===== src/rtl/uart_rx_deserializer_if.sv =====
// Receiver-side bundle: serial line and BIST control in, received word and status pulses out.
// The receiver is the master; the receive FIFO / consumer is the slave.
interface uart_rx_deserializer_if #(
  parameter int DATA_BITS = 8
);
  logic                 Rx_In;
  logic                 BIST_Mode;
  logic [DATA_BITS-1:0] Rx_Data;
  logic                 Data_Rdy;
  logic                 Framing_Error;
  logic                 Parity_Error;
  logic                 Busy;

  modport master (
    input  Rx_In, BIST_Mode,
    output Rx_Data, Data_Rdy, Framing_Error, Parity_Error, Busy
  );

  modport slave (
    output Rx_In, BIST_Mode,
    input  Rx_Data, Data_Rdy, Framing_Error, Parity_Error, Busy
  );
endinterface


===== src/rtl/uart_rx_deserializer.sv =====
// Oversampling UART receiver: start/data/[parity]/stop framing, mid-bit sampling, 1-clk status pulses.
// Optional parity stage enabled by defining UART_RX_PARITY_EN.
module uart_rx_deserializer #(
  parameter int DATA_BITS  = 8,
  parameter int OVERSAMPLE = 16,
  parameter int BAUD_DIV   = 4,
  parameter int PARITY_ODD = 0
) (
  input  logic                     clk,
  input  logic                     rst,
  uart_rx_deserializer_if.master   bus
);
  localparam int DW = $clog2(BAUD_DIV) + 1;
  localparam int SW = $clog2(OVERSAMPLE);
  localparam int BW = $clog2(DATA_BITS + 1);
  localparam logic [DW-1:0] DIV_LAST  = DW'(BAUD_DIV - 1);
  localparam logic [SW-1:0] SAMP_LAST = SW'(OVERSAMPLE - 1);
  localparam logic [SW-1:0] SAMP_MID  = SW'(OVERSAMPLE / 2 - 1);
  localparam logic [BW-1:0] BIT_LAST  = BW'(DATA_BITS - 1);

`ifdef UART_RX_PARITY_EN
  typedef enum logic [2:0] {IDLE, START, DATA, PARITY, STOP} state_t;
  localparam logic PAR_ODD = (PARITY_ODD != 0);
`else
  typedef enum logic [1:0] {IDLE, START, DATA, STOP} state_t;
`endif

  state_t               state;
  logic                 sync1, rx_s, rx_d;
  logic [DW-1:0]        div_cnt;
  logic [SW-1:0]        samp_cnt;
  logic [BW-1:0]        bit_cnt;
  logic [DATA_BITS-1:0] shreg;
  logic                 par_bad;
  logic                 fall, tick, samp, mid_start, start_edge;

  assign fall       = rx_d & ~rx_s;
  assign tick       = (div_cnt == DIV_LAST);
  assign samp       = tick && (samp_cnt == SAMP_LAST);
  assign mid_start  = tick && (samp_cnt == SAMP_MID);
  assign start_edge = (state == IDLE) && fall;

  always_ff @(posedge clk) begin
    if (rst) begin
      sync1 <= 1'b1;
      rx_s  <= 1'b1;
      rx_d  <= 1'b1;
    end else begin
      sync1 <= bus.Rx_In;
      rx_s  <= sync1;
      rx_d  <= rx_s;
    end
  end

  // Counters re-phase on the start edge so every later sample lands mid-bit.
  always_ff @(posedge clk) begin
    if (rst || start_edge) begin
      div_cnt  <= '0;
      samp_cnt <= '0;
    end else begin
      div_cnt <= tick ? '0 : div_cnt + 1'b1;
      if (state == START && mid_start)
        samp_cnt <= '0;
      else if (tick)
        samp_cnt <= (samp_cnt == SAMP_LAST) ? '0 : samp_cnt + 1'b1;
    end
  end

  always_ff @(posedge clk) begin
    if (rst) begin
      state             <= IDLE;
      bit_cnt           <= '0;
      shreg             <= '0;
      bus.Rx_Data       <= '0;
      bus.Data_Rdy      <= 1'b0;
      bus.Framing_Error <= 1'b0;
      bus.Busy          <= 1'b0;
`ifdef UART_RX_PARITY_EN
      par_bad           <= 1'b0;
      bus.Parity_Error  <= 1'b0;
`endif
    end else begin
      bus.Data_Rdy      <= 1'b0;
      bus.Framing_Error <= 1'b0;
`ifdef UART_RX_PARITY_EN
      bus.Parity_Error  <= 1'b0;
`endif
      case (state)
        IDLE: if (fall) begin
          state    <= START;
          bus.Busy <= 1'b1;
        end
        START: if (mid_start) begin
          bit_cnt <= '0;
          if (!rx_s) state <= DATA;
          else begin
            state    <= IDLE;
            bus.Busy <= 1'b0;
          end
        end
        DATA: if (samp) begin
          shreg   <= {rx_s, shreg[DATA_BITS-1:1]};
          bit_cnt <= bit_cnt + 1'b1;
`ifdef UART_RX_PARITY_EN
          if (bit_cnt == BIT_LAST) state <= PARITY;
`else
          if (bit_cnt == BIT_LAST) state <= STOP;
`endif
        end
`ifdef UART_RX_PARITY_EN
        PARITY: if (samp) begin
          par_bad <= ((^shreg) ^ rx_s) != PAR_ODD;
          state   <= STOP;
        end
`endif
        STOP: if (samp) begin
          state             <= IDLE;
          bus.Busy          <= 1'b0;
          bus.Framing_Error <= ~rx_s;
`ifdef UART_RX_PARITY_EN
          bus.Parity_Error  <= par_bad;
`endif
          if (rx_s && !par_bad && !bus.BIST_Mode) begin
            bus.Rx_Data  <= shreg;
            bus.Data_Rdy <= 1'b1;
          end
        end
        default: state <= IDLE;
      endcase
    end
  end

`ifndef UART_RX_PARITY_EN
  logic unused_cfg;
  assign par_bad          = 1'b0;
  assign bus.Parity_Error = 1'b0;
  assign unused_cfg       = (PARITY_ODD != 0);
`endif
endmodule


===== src/flat_wrapper.sv =====
// flat-port wrapper written by rule: the top's interface ports become plain ports
module uart_rx_deserializer_flat 
#(
  parameter int DATA_BITS  = 8,
  parameter int OVERSAMPLE = 16,
  parameter int BAUD_DIV   = 4,
  parameter int PARITY_ODD = 0
)
  (clk, rst, bus_Rx_In, bus_BIST_Mode, bus_Rx_Data, bus_Data_Rdy, bus_Framing_Error, bus_Parity_Error, bus_Busy);
  uart_rx_deserializer_if #(.DATA_BITS(DATA_BITS)) bus_i ();
  input  logic clk;
  input  logic rst;
  input wire logic [$bits(bus_i.Rx_In)-1:0] bus_Rx_In;
  input wire logic [$bits(bus_i.BIST_Mode)-1:0] bus_BIST_Mode;
  output wire logic [$bits(bus_i.Rx_Data)-1:0] bus_Rx_Data;
  output wire logic [$bits(bus_i.Data_Rdy)-1:0] bus_Data_Rdy;
  output wire logic [$bits(bus_i.Framing_Error)-1:0] bus_Framing_Error;
  output wire logic [$bits(bus_i.Parity_Error)-1:0] bus_Parity_Error;
  output wire logic [$bits(bus_i.Busy)-1:0] bus_Busy;
  assign bus_i.Rx_In = bus_Rx_In;
  assign bus_i.BIST_Mode = bus_BIST_Mode;
  assign bus_Rx_Data = bus_i.Rx_Data;
  assign bus_Data_Rdy = bus_i.Data_Rdy;
  assign bus_Framing_Error = bus_i.Framing_Error;
  assign bus_Parity_Error = bus_i.Parity_Error;
  assign bus_Busy = bus_i.Busy;
  uart_rx_deserializer #(.DATA_BITS(DATA_BITS), .OVERSAMPLE(OVERSAMPLE), .BAUD_DIV(BAUD_DIV), .PARITY_ODD(PARITY_ODD)) u_core (.clk(clk), .rst(rst), .bus(bus_i));
endmodule

===== config.mk =====
export PLATFORM = ihp-sg13g2
export DESIGN_NAME = uart_rx_deserializer_flat
export DESIGN_NICKNAME = d
export VERILOG_FILES = /design/src/rtl/uart_rx_deserializer_if.sv /design/src/rtl/uart_rx_deserializer.sv /design/src/flat_wrapper.sv
export SDC_FILE = /design/constraint.sdc
export NUM_CORES = 1
export LEC_CHECK = 0
export BUFFER_PORTS_ARGS = -buffer_cell sg13g2_buf_2
export CELL_PAD_IN_SITES_DETAIL_PLACEMENT = 1
export CELL_PAD_IN_SITES_GLOBAL_PLACEMENT = 2
export CORE_UTILIZATION = 40
export DETAILED_ROUTE_END_ITERATION = 10
export MAX_ROUTING_LAYER = Metal4
export PLACE_DENSITY = 0.84
export RECOVER_POWER = 100
export SLEW_MARGIN = 20
export SYNTH_ARGS = -nofsm -noshare
export SYNTH_HDL_FRONTEND = slang
export SYNTH_SLANG_ARGS = --single-unit

===== constraint.sdc =====
create_clock -name clk -period 1.5 [get_ports clk]
set_input_delay 0.225 -clock clk [delete_from_list [all_inputs] [get_ports clk]]
set_output_delay 0.225 -clock clk [all_outputs]
set_load 0.1 [all_outputs]

==> After elaboration in Yosys (flattened, before gate mapping) <==
Cells that the tools add are included.
{ "totals": {"inputBits": 4, "output_inout_bits": 12, "reg_bits": 35, "elab_cells": 67} }
{ "classes": {"reduce_logical": 18, "n_eq_ne": 13, "add_sub_neg": 3, "bitwise": 4, "n_mux": 17} }
{ "ops": {"columns": ["operator", "count"], "rows": [
  ["$mux W2", 6],
  ["$mux W4", 3],
  ["$ne A2 B1 Y1 const B", 6],
  ["$reduce_and A5 Y1", 2],
  ["$add A4 B1 Y4 const B", 2],
  ["$eq A4 B3 Y1 const B", 2],
  ["$pmux W2 S4", 1],
  ["$pmux W4 S2", 1],
  ["$reduce_and A3 Y1", 2],
  ["$logic_and A1 B1 Y1", 5],
  ["$mux W1", 5],
  ["$eq A2 B2 Y1 const B", 2],
  ["$eq A4 B4 Y1 const B", 1],
  ["$reduce_or A2 Y1", 2],
  ["$add A3 B1 Y3 const B", 1],
  ["$eq A3 B2 Y1 const B", 1],
  ["$not A1 Y1", 3],
  ["$pmux W1 S3", 1],
  ["$reduce_bool A3 Y1", 1],
  ["$reduce_or A3 Y1", 1],
  ["$eq A2 B1 Y1 const B", 1],
  ["$logic_not A2 Y1", 1],
  ["$reduce_and A2 Y1", 1],
  ["$reduce_bool A2 Y1", 1],
  ["3 further kinds", 3]
]} }

==> Logic depth before layout (Yosys ltp) <==
Gate-level depths: netlist of run 1.
{ "logic_depth": {"depth_word": 5, "depth_mapped": 6, "mapped_depth_nobuf": 4} }

==> Least setup slack after synthesis of run 1 <==
Ideal clock, no wire load.
{ "synth_path": {"path_kind": "register -> register", "start": "reg u_core.div_cnt[0]", "end": "reg, netlist name u_core.bus.Rx_Data[0]", "path_buffers": 1, "synth_period_minus_slack_ps": 1117, "arrival_time_ps": 995, "setup_ps": 122, "stages_incl_launch_ff": 6, "path_slack_ps": 383, "cell_sequence": "dfrbpq_1 nand4_1 nor3_2 and4_1 buf_8 mux2_1"} }
{ "synth_between": {"elab_chain_cells": 3} }
{ "synth_rtl": {"columns": ["item", "line", "rtl"], "rows": [
  ["from (decl)", "uart_rx_deserializer.sv:30", "logic [DW-1:0] div_cnt;"],
  ["from (signal assigned)", "uart_rx_deserializer.sv:61", "div_cnt <= tick ? '0 : div_cnt + 1'b1;"],
  ["$eq A3 B2 Y1", "uart_rx_deserializer.sv:38", "assign tick = (div_cnt == DIV_LAST);"],
  ["$logic_and A1 B1 Y1", "uart_rx_deserializer.sv:39", "assign samp = tick && (samp_cnt == SAMP_LAST);"],
  ["$reduce_and A3 Y1 (no line)", null, null]
]} }
No other way between the ends.
A chain may end at the register's enable or synchronous reset.

==> Worst setup path after layout of run 1 <==
{ "layout_path": {"start": "reg u_core.state[0]", "end": "reg, netlist name u_core.bus.Rx_Data[1]"} }
{ "layout_between": {"elab_chain_cells": 2} }
{ "layout_rtl": {"columns": ["item", "line", "rtl"], "rows": [
  ["from (decl)", "uart_rx_deserializer.sv:28", "state_t state;"],
  ["from (signal assigned)", "uart_rx_deserializer.sv:71", "state <= IDLE;"],
  ["from (signal assigned)", "uart_rx_deserializer.sv:90", "state <= START;"],
  ["from (signal assigned)", "uart_rx_deserializer.sv:95", "if (!rx_s) state <= DATA;"],
  ["$eq A2 B2 Y1", "uart_rx_deserializer.sv:88", "case (state)"],
  ["$reduce_and A3 Y1 (no line)", null, null]
]} }
No other way between the ends.

==> results of run 1 <==
-- placed cells by master, fill, tap and decap left out, types with 2 or more instances in the layout --
cell	count
a22oi_1	2
and3_1	2
mux2_1	10
nand2b_1	11
buf_2	3
buf_1	24
or2_1	6
nor4_1	3
nor3_1	4
tiehi	35
nor2b_1	20
xor2_1	2
buf_4	9
nor2_1	4
nand2_1	12
xnor2_1	2
a21oi_1	17
o21ai_1	7
and2_1	7
nand3_1	5
dfrbpq_1	35
inv_1	12
-- through the flow --
stage,power (W),setup slack [ps],hold slack [ps],utilization
4_1_cts,0.00182,278,160,0.501
3_3_place_gp,0.00136,324,274,0.479
3_5_place_dp,0.00136,294,286,0.479
2_1_floorplan,0.00134,383,262,-
5_1_grt,0.00187,85.2,153,0.497
6_report,0.00180,191,169,0.497
-- worst paths after layout --
| kind | endpoint | slack [ps] |
|---|---|---|
| setup / recovery | u_core.bus.Rx_Data[1]$_SDFFE_PP0P_ | 190 |
| hold / removal | u_core.sync1$_SDFF_PP1_ | 170 |
| setup reg to reg | u_core.bus.Rx_Data[1]$_SDFFE_PP0P_ | 190 |
| hold reg to reg | u_core.div_cnt[0]$_SDFF_PP0_ | 300 |
-- synth_stat cells (4+ instances only) --
library cell  instances
inv_1                 7
nor2b_1              20
buf_1                 6
nand3_1               5
a21oi_1              17
nor2_1                4
dfrbpq_1             35
and2_1                7
nand2_1              12
or2_1                 5
o21ai_1               7
mux2_1               10
nand2b_1             11
-- cell type report --
class / instances / share of cell area
multi-input cells: 120 / 0.339
tie cells: 36 / 0.0728
flip-flops and latches: 35 / 0.478
repair buffers: 27 / 0.0561
clock buffers: 9 / 0.0364
clock inverters: 5 / 0.00758
inverters: 7 / 0.0106
-- kinds of logic after synthesis --
| kind of cell | synth area share |
|---|---|
| AOI/OAI and AO/OA | 0.0869 |
| xor gates and xnor gates | 0.0189 |
| buffers and inverters | 0.0373 |
| DFF | 0.559 |
| muxes | 0.0591 |
| other | 0.00473 |
| and+or+nand+nor | 0.234 |
-- power by group through the flow --
stage                     logic [W]  clock network (W)  registers, W
after detailed placement  0.0000705                  0       0.00129
after CTS                 0.0000709           0.000473       0.00128
after global placement    0.0000686                  0       0.00129
final                     0.0000708           0.000454       0.00128
after floorplan           0.0000438                  0       0.00130
after global routing      0.0000785           0.000514       0.00128
-- registers in the layout, indices dropped and copies added (netlist names) --
signal	cells
u_core.bit_cnt	4
u_core.bus.Busy	1
u_core.bus.Data_Rdy	1
u_core.bus.Framing_Error	1
u_core.bus.Rx_Data	8
u_core.div_cnt	3
u_core.rx_d	1
u_core.rx_s	1
u_core.samp_cnt	4
u_core.shreg	8
u_core.state	2
u_core.sync1	1
-- per-layer routing --
| layer | vias to the layer above | part of all wire | GRT usage |
|---|---|---|---|
| Metal5 | - | 0 | - |
| Metal4 | 0 | 0.016 | 0 |
| Metal3 | 9 | 0.42 | 0.0740 |
| Metal2 | 537 | 0.57 | 0.137 |
| Metal1 | 698 | - | - |
-- critical path: cells and delay by family (launching register included) --
family,cells,cell delay [ps]
simple gates,2,460
buf+inv,2,280
flops,1,260
mux,1,190
==> impl_metrics.env, run 1 <==
export IMPL_route_metal4_wl_um=81
export IMPL_vias_per_cell=5.21
export IMPL_synthCells=172
export IMPL_cp_cell_sequence="inv_1, nor3_1, and4_1, buf_2, mux2_1"
export IMPL_yosys_register_bits=35
export IMPL_antenna_found_initial=0
export IMPL_place_gp_congestion=0.570
export IMPL_fin_crit_sh=0.873
export IMPL_crit_path_end_kind="flip-flop"
export IMPL_rows=22
export IMPL_clkPwrFrac=0.252
export IMPL_io_pins=16
export IMPL_hp_start="bus_Rx_In"
export IMPL_p_seq_frac=0.709
export IMPL_cts_buffer_depth=2
export IMPL_yosysUniqueCellTypes=30
export IMPL_reg2reg_depth=5
export IMPL_drive_gt1_frac=0.0544
export IMPL_hold_viol_final=0
export IMPL_crit_slowest_cell="dfrbpq_1"
export IMPL_startpoint_type="flip-flop"
export IMPL_grt_pass1_wl_um=8540
export IMPL_fillerInstances=512
export IMPL_dieWidth_um=123
export IMPL_tns_ps=0
export IMPL_grt_max_degree=9
export IMPL_ctsResizeCount=0
export IMPL_port_buffers=14
export IMPL_wl_metal2_um=2920
export IMPL_ys_seq_area_frac=0.559
export IMPL_ys_warn_count=1
export IMPL_syn_cell_area_mm2=0.00307
export IMPL_ant_nets=0
export IMPL_cp_required_ps=1600
export IMPL_grt_pass1_vias=1382
export IMPL_hpwlAfterDp_um=4010
export IMPL_diodes=0
export IMPL_stdcell_count=239
export IMPL_power_density_mw_per_mm2=502
export IMPL_worst_pin_slew_ps=426
export IMPL_rsz0062_at_grt="false"
export IMPL_clk_pin_slew_ps=50
export IMPL_grt_overflow=0
export IMPL_routed_wirelength_um=5130
export IMPL_rr_startpoint="u_core.state[0]$_SDFFE_PP0P_"
export IMPL_clockRootBuffer="buf_4"
export IMPL_final_area_mm2=0.00359
export IMPL_holdPathStages=2
export IMPL_clock_sinks=35
export IMPL_start_util=0.425
export IMPL_finalCriticalPeriod_ps=1310
export IMPL_comb_power_share=0.039
export IMPL_status="finished, final reports clean"
export IMPL_ctsHoldBuffers=0
export IMPL_syn_area_per_cell_um2=17.8
export IMPL_slowest_delay_ps=260
export IMPL_power_switching_w=0.000284
export IMPL_crit_start="u_core.state[0]$_SDFFE_PP0P_"
export IMPL_seqCellArea_mm2=0.00171
export IMPL_die_height_um=123
export IMPL_yosys_most_used_dff="dfrbpq_1"
export IMPL_fanout_violations=0
export IMPL_tritoncts="done"
export IMPL_area_delta_synth_final_pct=17.0
export IMPL_p_int_w=0.00152
export IMPL_synth_area_leader_cell="dfrbpq_1"
export IMPL_core_mm2=0.00722
export IMPL_sw_frac_of_total=0.157
export IMPL_drtIter0Drc=79
export IMPL_hold_path_class="in -> reg"
export IMPL_yosysTopAreaCellShare=0.559
export IMPL_multi_input_area_mm2=0.00122
export IMPL_p_leak_nw=214
export IMPL_drc=0
export IMPL_dpl_instance_area_mm2=0.00346
export IMPL_tap_cells=0
export IMPL_numCtsBuffers=9
export IMPL_placed_cells=225
export IMPL_yosys_top_cells_area="dfrbpq_1 (56%), mux2_1 (5.9%), nor2b_1 (5.9%)"
export IMPL_slew_violations=0
export IMPL_slew_headroom=0.830
export IMPL_dr_pass1_iters=4
export IMPL_postCtsSetupRepairBufs=0
export IMPL_vias=1244
export IMPL_dr_wl_metal3_um=2130
export IMPL_maxCapViolCount=0
export IMPL_clk_latency_ps=230
export IMPL_wire_per_inst_um=21.4
export IMPL_setup_viol=0
export IMPL_crit_fanout=8
export IMPL_htreeDepth=3
export IMPL_criticalPathCategory="reg -> reg"
export IMPL_crit_arrival_ps=1410
export IMPL_timing_fmax_mhz=764
export IMPL_fin_nets=240
export IMPL_die_area_mm2=0.0150
export IMPL_skew_ps=8.38
export IMPL_track_usage=0.0706
export IMPL_irDropWorstVdd_uv=2590
Power figures use the tool's default switching activity.
==> run 2, diff against run 1 <==
Settings changed: PLACE_DENSITY 0.84 to 0.88.
==> run 2 against run 1 <==
Effect of this change:
- worst setup slack worse by 46 ps
- routed wire length fell by 1.5%
- register-to-register slack got worse by 50 ps
- flip-flop and latch count did not move
- critical path type unchanged
- utilization down 0.23 points
- largest cell class unchanged
- sequential power hardly changed
- non-clock buffer count shrank 2
==> impl_metrics.env, run 2 (synthesis gave the netlist of run 1 again) <==
export IMPL_hold_viol_final=0
export IMPL_drive_gt1_frac=0.0506
export IMPL_layout_common_cells="dfrbpq_1 (35), tiehi (35), buf_1 (23)"
export IMPL_tap_cells=0
export IMPL_fin_nets=238
export IMPL_port_buffers=14
export IMPL_rsz0062_at_grt="false"
export IMPL_ant_nets=0
export IMPL_crit_arrival_ps=1460
export IMPL_vias=1268
export IMPL_hpwlAfterDp_um=3920
export IMPL_fin_util=0.494
export IMPL_timing_fmax_mhz=738
export IMPL_routed_wirelength_um=5050
export IMPL_grt_pass1_vias=1399
export IMPL_clk_pin_slew_ps=40
export IMPL_tns_ps=0
export IMPL_rr_startpoint="u_core.state[0]$_SDFFE_PP0P_"
export IMPL_setup_viol=0
export IMPL_diodes=0
export IMPL_place_ws_ps=143
export IMPL_clk_latency_ps=220
export IMPL_finalCriticalPeriod_ps=1360
export IMPL_clockRootBuffer="buf_4"
export IMPL_antenna_found_initial=0
export IMPL_ctsHoldBuffers=0
export IMPL_slew_violations=0
export IMPL_stdcell_count=237
export IMPL_p_leak_nw=215
export IMPL_track_usage=0.0714
export IMPL_cts_buffer_depth=2
export IMPL_wire_per_inst_um=21.3
export IMPL_dr_pass1_iters=4
export IMPL_postCtsSetupRepairBufs=0
export IMPL_status="finished, final reports clean"
export IMPL_reg2reg_depth=5
export IMPL_fin_crit_sh=0.904
export IMPL_die_area_mm2=0.0150
export IMPL_power_density_mw_per_mm2=505
export IMPL_crit_start="u_core.state[0]$_SDFFE_PP0P_"
export IMPL_hold_path_class="in -> reg"
export IMPL_start_util=0.425
export IMPL_grt_overflow=0
export IMPL_grt_max_degree=9
export IMPL_worst_pin_slew_ps=421
export IMPL_rows=22
export IMPL_irDropWorstVdd_uv=4780
export IMPL_drtIter0Drc=49
export IMPL_fanout_violations=0
export IMPL_criticalPathCategory="reg -> reg"
export IMPL_numCtsBuffers=9
export IMPL_hold_ws_ps=182
export IMPL_die_height_um=123
export IMPL_vias_per_cell=5.35
export IMPL_htreeDepth=3
export IMPL_holdPathStages=2
export IMPL_crit_path_end_kind="flip-flop"
export IMPL_drc=0
export IMPL_slew_headroom=0.832
export IMPL_core_mm2=0.00722
export IMPL_maxCapViolCount=0
export IMPL_reg_top3="u_core.bus.Rx_Data (8), u_core.shreg (8)"
export IMPL_io_pins=16
export IMPL_clock_sinks=35
export IMPL_hp_start="bus_Rx_In"
export IMPL_place_gp_congestion=0.569
export IMPL_cp_required_ps=1600
export IMPL_area_delta_synth_final_pct=16.4
export IMPL_skew_ps=5.52
export IMPL_ctsResizeCount=0
export IMPL_worst_slack_ps=145
export IMPL_tritoncts="done"
export IMPL_dieWidth_um=123
export IMPL_startpoint_type="flip-flop"
export IMPL_placed_cells=223
export IMPL_grt_pass1_wl_um=8660
export IMPL_crit_fanout=8
[run 2: cell count changes in the layout (fill, tap and decap cells not counted), sizes merged]
| cell | before | now |
|---|---|---|
| buf | 36 | 34 |
[run 2: routing by layer]
layer	GRT usage	wire length [um]	vias up
Metal1	-	-	692
Metal2	0.137	2850	570
Metal3	0.0756	2160	6
Metal4	0	44	0
Metal5	-	0	-
[run 2: critical path, cell delays in order (launching register included)]
cell      delay, ps
dfrbpq_1        260
inv_1           150
nor3_2          170
and4_1          260
buf_1           200
mux2_1          200
[run 2: layout make-up]
| class | instances | area (um^2) |
|---|---|---|
| timing repair buffer | 25 | 185 |
| multi-input combinational | 120 | 1220 |
| tie | 36 | 261 |
| clock buffer | 9 | 131 |
| fill | 509 | 3650 |
| clock inverter | 5 | 27.2 |
| sequential | 35 | 1710 |
| inverter | 7 | 38.1 |
[run 2: worst paths after layout]
kind	to	slack, ps
max	u_core.bus.Rx_Data[1]$_SDFFE_PP0P_	140
min	u_core.sync1$_SDFF_PP1_	180
max reg2reg	u_core.bus.Rx_Data[1]$_SDFFE_PP0P_	140
min reg2reg	u_core.rx_s$_SDFF_PP1_	290
[run 2: where the power goes]
group / internal (W) / switching, W
logic: 0.0000185 / 0.0000502
clock network: 0.000230 / 0.000231
registers: 0.00127 / 0.00000826
total: 0.00152 / 0.000289
[run 2: metrics by stage]
stage,area (um^2),power [W]
3_5_place_dp,3450,0.00136
2_1_floorplan,3310,0.00134
4_1_cts,3600,0.00182
3_3_place_gp,3450,0.00136
6_report,3570,0.00181
5_1_grt,3570,0.00187
==> run 3, diff against run 2 <==
Settings changed: CORE_ASPECT_RATIO from default to 0.6.
==> run 3 against run 2 <==
Effect of this change:
- register-to-register slack about the same
- clock skew hardly changed
- non-clock buffer count grew 1
- critical endpoint is now u_core.bus.Rx_Data[2]$_SDFFE_PP0P_
- total power increased by 0.31%
- largest power group unchanged
- combinational power up 3.5%
- utilization down 0.061 points
- design area up 0.20%
- maximum frequency grew 0.81%
==> impl_metrics.env, run 3 (synthesis gave the netlist of run 1 again) <==
export IMPL_status="finished, final reports clean"
export IMPL_ctsHoldBuffers=0
export IMPL_clk_latency_ps=230
export IMPL_die_area_mm2=0.0152
export IMPL_drtIter0Drc=70
export IMPL_dr_pass1_iters=4
export IMPL_tritoncts="done"
export IMPL_vias=1303
export IMPL_worst_pin_slew_ps=431
export IMPL_startpoint_type="flip-flop"
export IMPL_antenna_found_initial=0
export IMPL_wire_per_inst_um=24.2
export IMPL_clock_sinks=35
export IMPL_criticalPathCategory="reg -> reg"
export IMPL_postCtsSetupRepairBufs=0
export IMPL_power_density_mw_per_mm2=506
export IMPL_tap_cells=0
export IMPL_timing_fmax_mhz=744
export IMPL_finalPower_w=0.00181
export IMPL_slew_headroom=0.828
export IMPL_crit_arrival_ps=1450
export IMPL_grt_max_degree=9
export IMPL_p_leak_nw=217
export IMPL_skew_ps=5.43
export IMPL_rsz0062_at_grt="false"
export IMPL_fin_crit_sh=0.896
export IMPL_hpwlAfterDp_um=4540
export IMPL_wl_metal2_um=2850
export IMPL_start_util=0.423
export IMPL_irDropWorstVdd_uv=5130
export IMPL_cp_required_ps=1610
export IMPL_numCtsBuffers=9
export IMPL_route_metal4_wl_um=84
export IMPL_finalCriticalPeriod_ps=1340
export IMPL_layout_common_cells="dfrbpq_1 (35), tiehi (35), buf_1 (24)"
export IMPL_vias_per_cell=5.47
export IMPL_slowest_delay_ps=270
export IMPL_io_pins=16
export IMPL_drc=0
export IMPL_setup_viol=0
export IMPL_diodes=0
export IMPL_clockRootBuffer="buf_4"
export IMPL_tns_ps=0
export IMPL_crit_path_end_kind="flip-flop"
export IMPL_die_height_um=103
export IMPL_core_mm2=0.00725
export IMPL_fanout_violations=0
export IMPL_crit_slowest_cell="dfrbpq_1"
export IMPL_fillerInstances=510
export IMPL_hold_viol_final=0
export IMPL_slew_violations=0
export IMPL_dr_wl_metal3_um=2840
export IMPL_reg_top3="u_core.bus.Rx_Data (8), u_core.shreg (8)"
export IMPL_cp_cell_sequence="inv_1, nor3_2, and4_1, buf_1, mux2_1"
export IMPL_area_delta_synth_final_pct=16.7
export IMPL_place_gp_congestion=0.554
export IMPL_drive_gt1_frac=0.0504
export IMPL_grt_overflow=0
export IMPL_cts_buffer_depth=2
export IMPL_port_buffers=14
export IMPL_fin_nets=239
export IMPL_grt_pass1_vias=1431
export IMPL_htreeDepth=3
export IMPL_maxCapViolCount=0
export IMPL_crit_family="simple AND/OR/NAND/NOR gates"
export IMPL_track_usage=0.0777
export IMPL_clk_pin_slew_ps=40
export IMPL_hold_path_class="in -> reg"
export IMPL_worst_path_buf_inv=2
export IMPL_grt_pass1_wl_um=9360
export IMPL_dieWidth_um=148
export IMPL_rows=17
export IMPL_ant_nets=0
export IMPL_crit_fanout=8
export IMPL_ctsResizeCount=0
export IMPL_reg2reg_slack_ps=160
export IMPL_routed_wirelength_um=5770
[run 3: where the power goes]
part	internal [W]	switching, W
logic	0.0000188	0.0000521
registers	0.00127	0.00000887
clock network	0.000230	0.000233
total	0.00152	0.000294
[run 3: cell type report]
cell class,count,area [um^2],area share
multi-input combinational,120,1220,0.340
sequential,35,1710,0.479
timing repair buffer,26,192,0.0537
tie,36,261,0.0730
clock inverter,5,27.2,0.00760
clock buffer,9,131,0.0365
inverter,7,38.1,0.0106
[run 3: stage by stage]
step | utilization | instance area [um^2] | cells | hold slack, ps | setup WS [ps]
3_3_place_gp | 0.476 | 3450 | 224 | 274 | 241
5_1_grt | 0.494 | 3580 | 238 | 146 | 41.0
3_5_place_dp | 0.476 | 3450 | 224 | 276 | 166
4_1_cts | 0.498 | 3610 | 238 | 145 | 162
2_1_floorplan | - | 3310 | 206 | 262 | 383
6_report | 0.494 | 3580 | 238 | 161 | 155
[run 3: final timing paths]
check | startpoint | end | cells past startpoint
min reg2reg | u_core.sync1$_SDFF_PP1_ | u_core.rx_s$_SDFF_PP1_ | 1
max reg2reg | u_core.state[0]$_SDFFE_PP0P_ | u_core.bus.Rx_Data[2]$_SDFFE_PP0P_ | 5
min | bus_Rx_In | u_core.sync1$_SDFF_PP1_ | 2
max | u_core.state[0]$_SDFFE_PP0P_ | u_core.bus.Rx_Data[2]$_SDFFE_PP0P_ | 5
[run 3: per-layer routing]
layer   GRT usage  up-vias  part of all wire
Metal2      0.129      589              0.49
Metal3     0.0977       20              0.49
Metal5          -        -                 0
Metal4          0        0             0.015
Metal1          -      694                 -
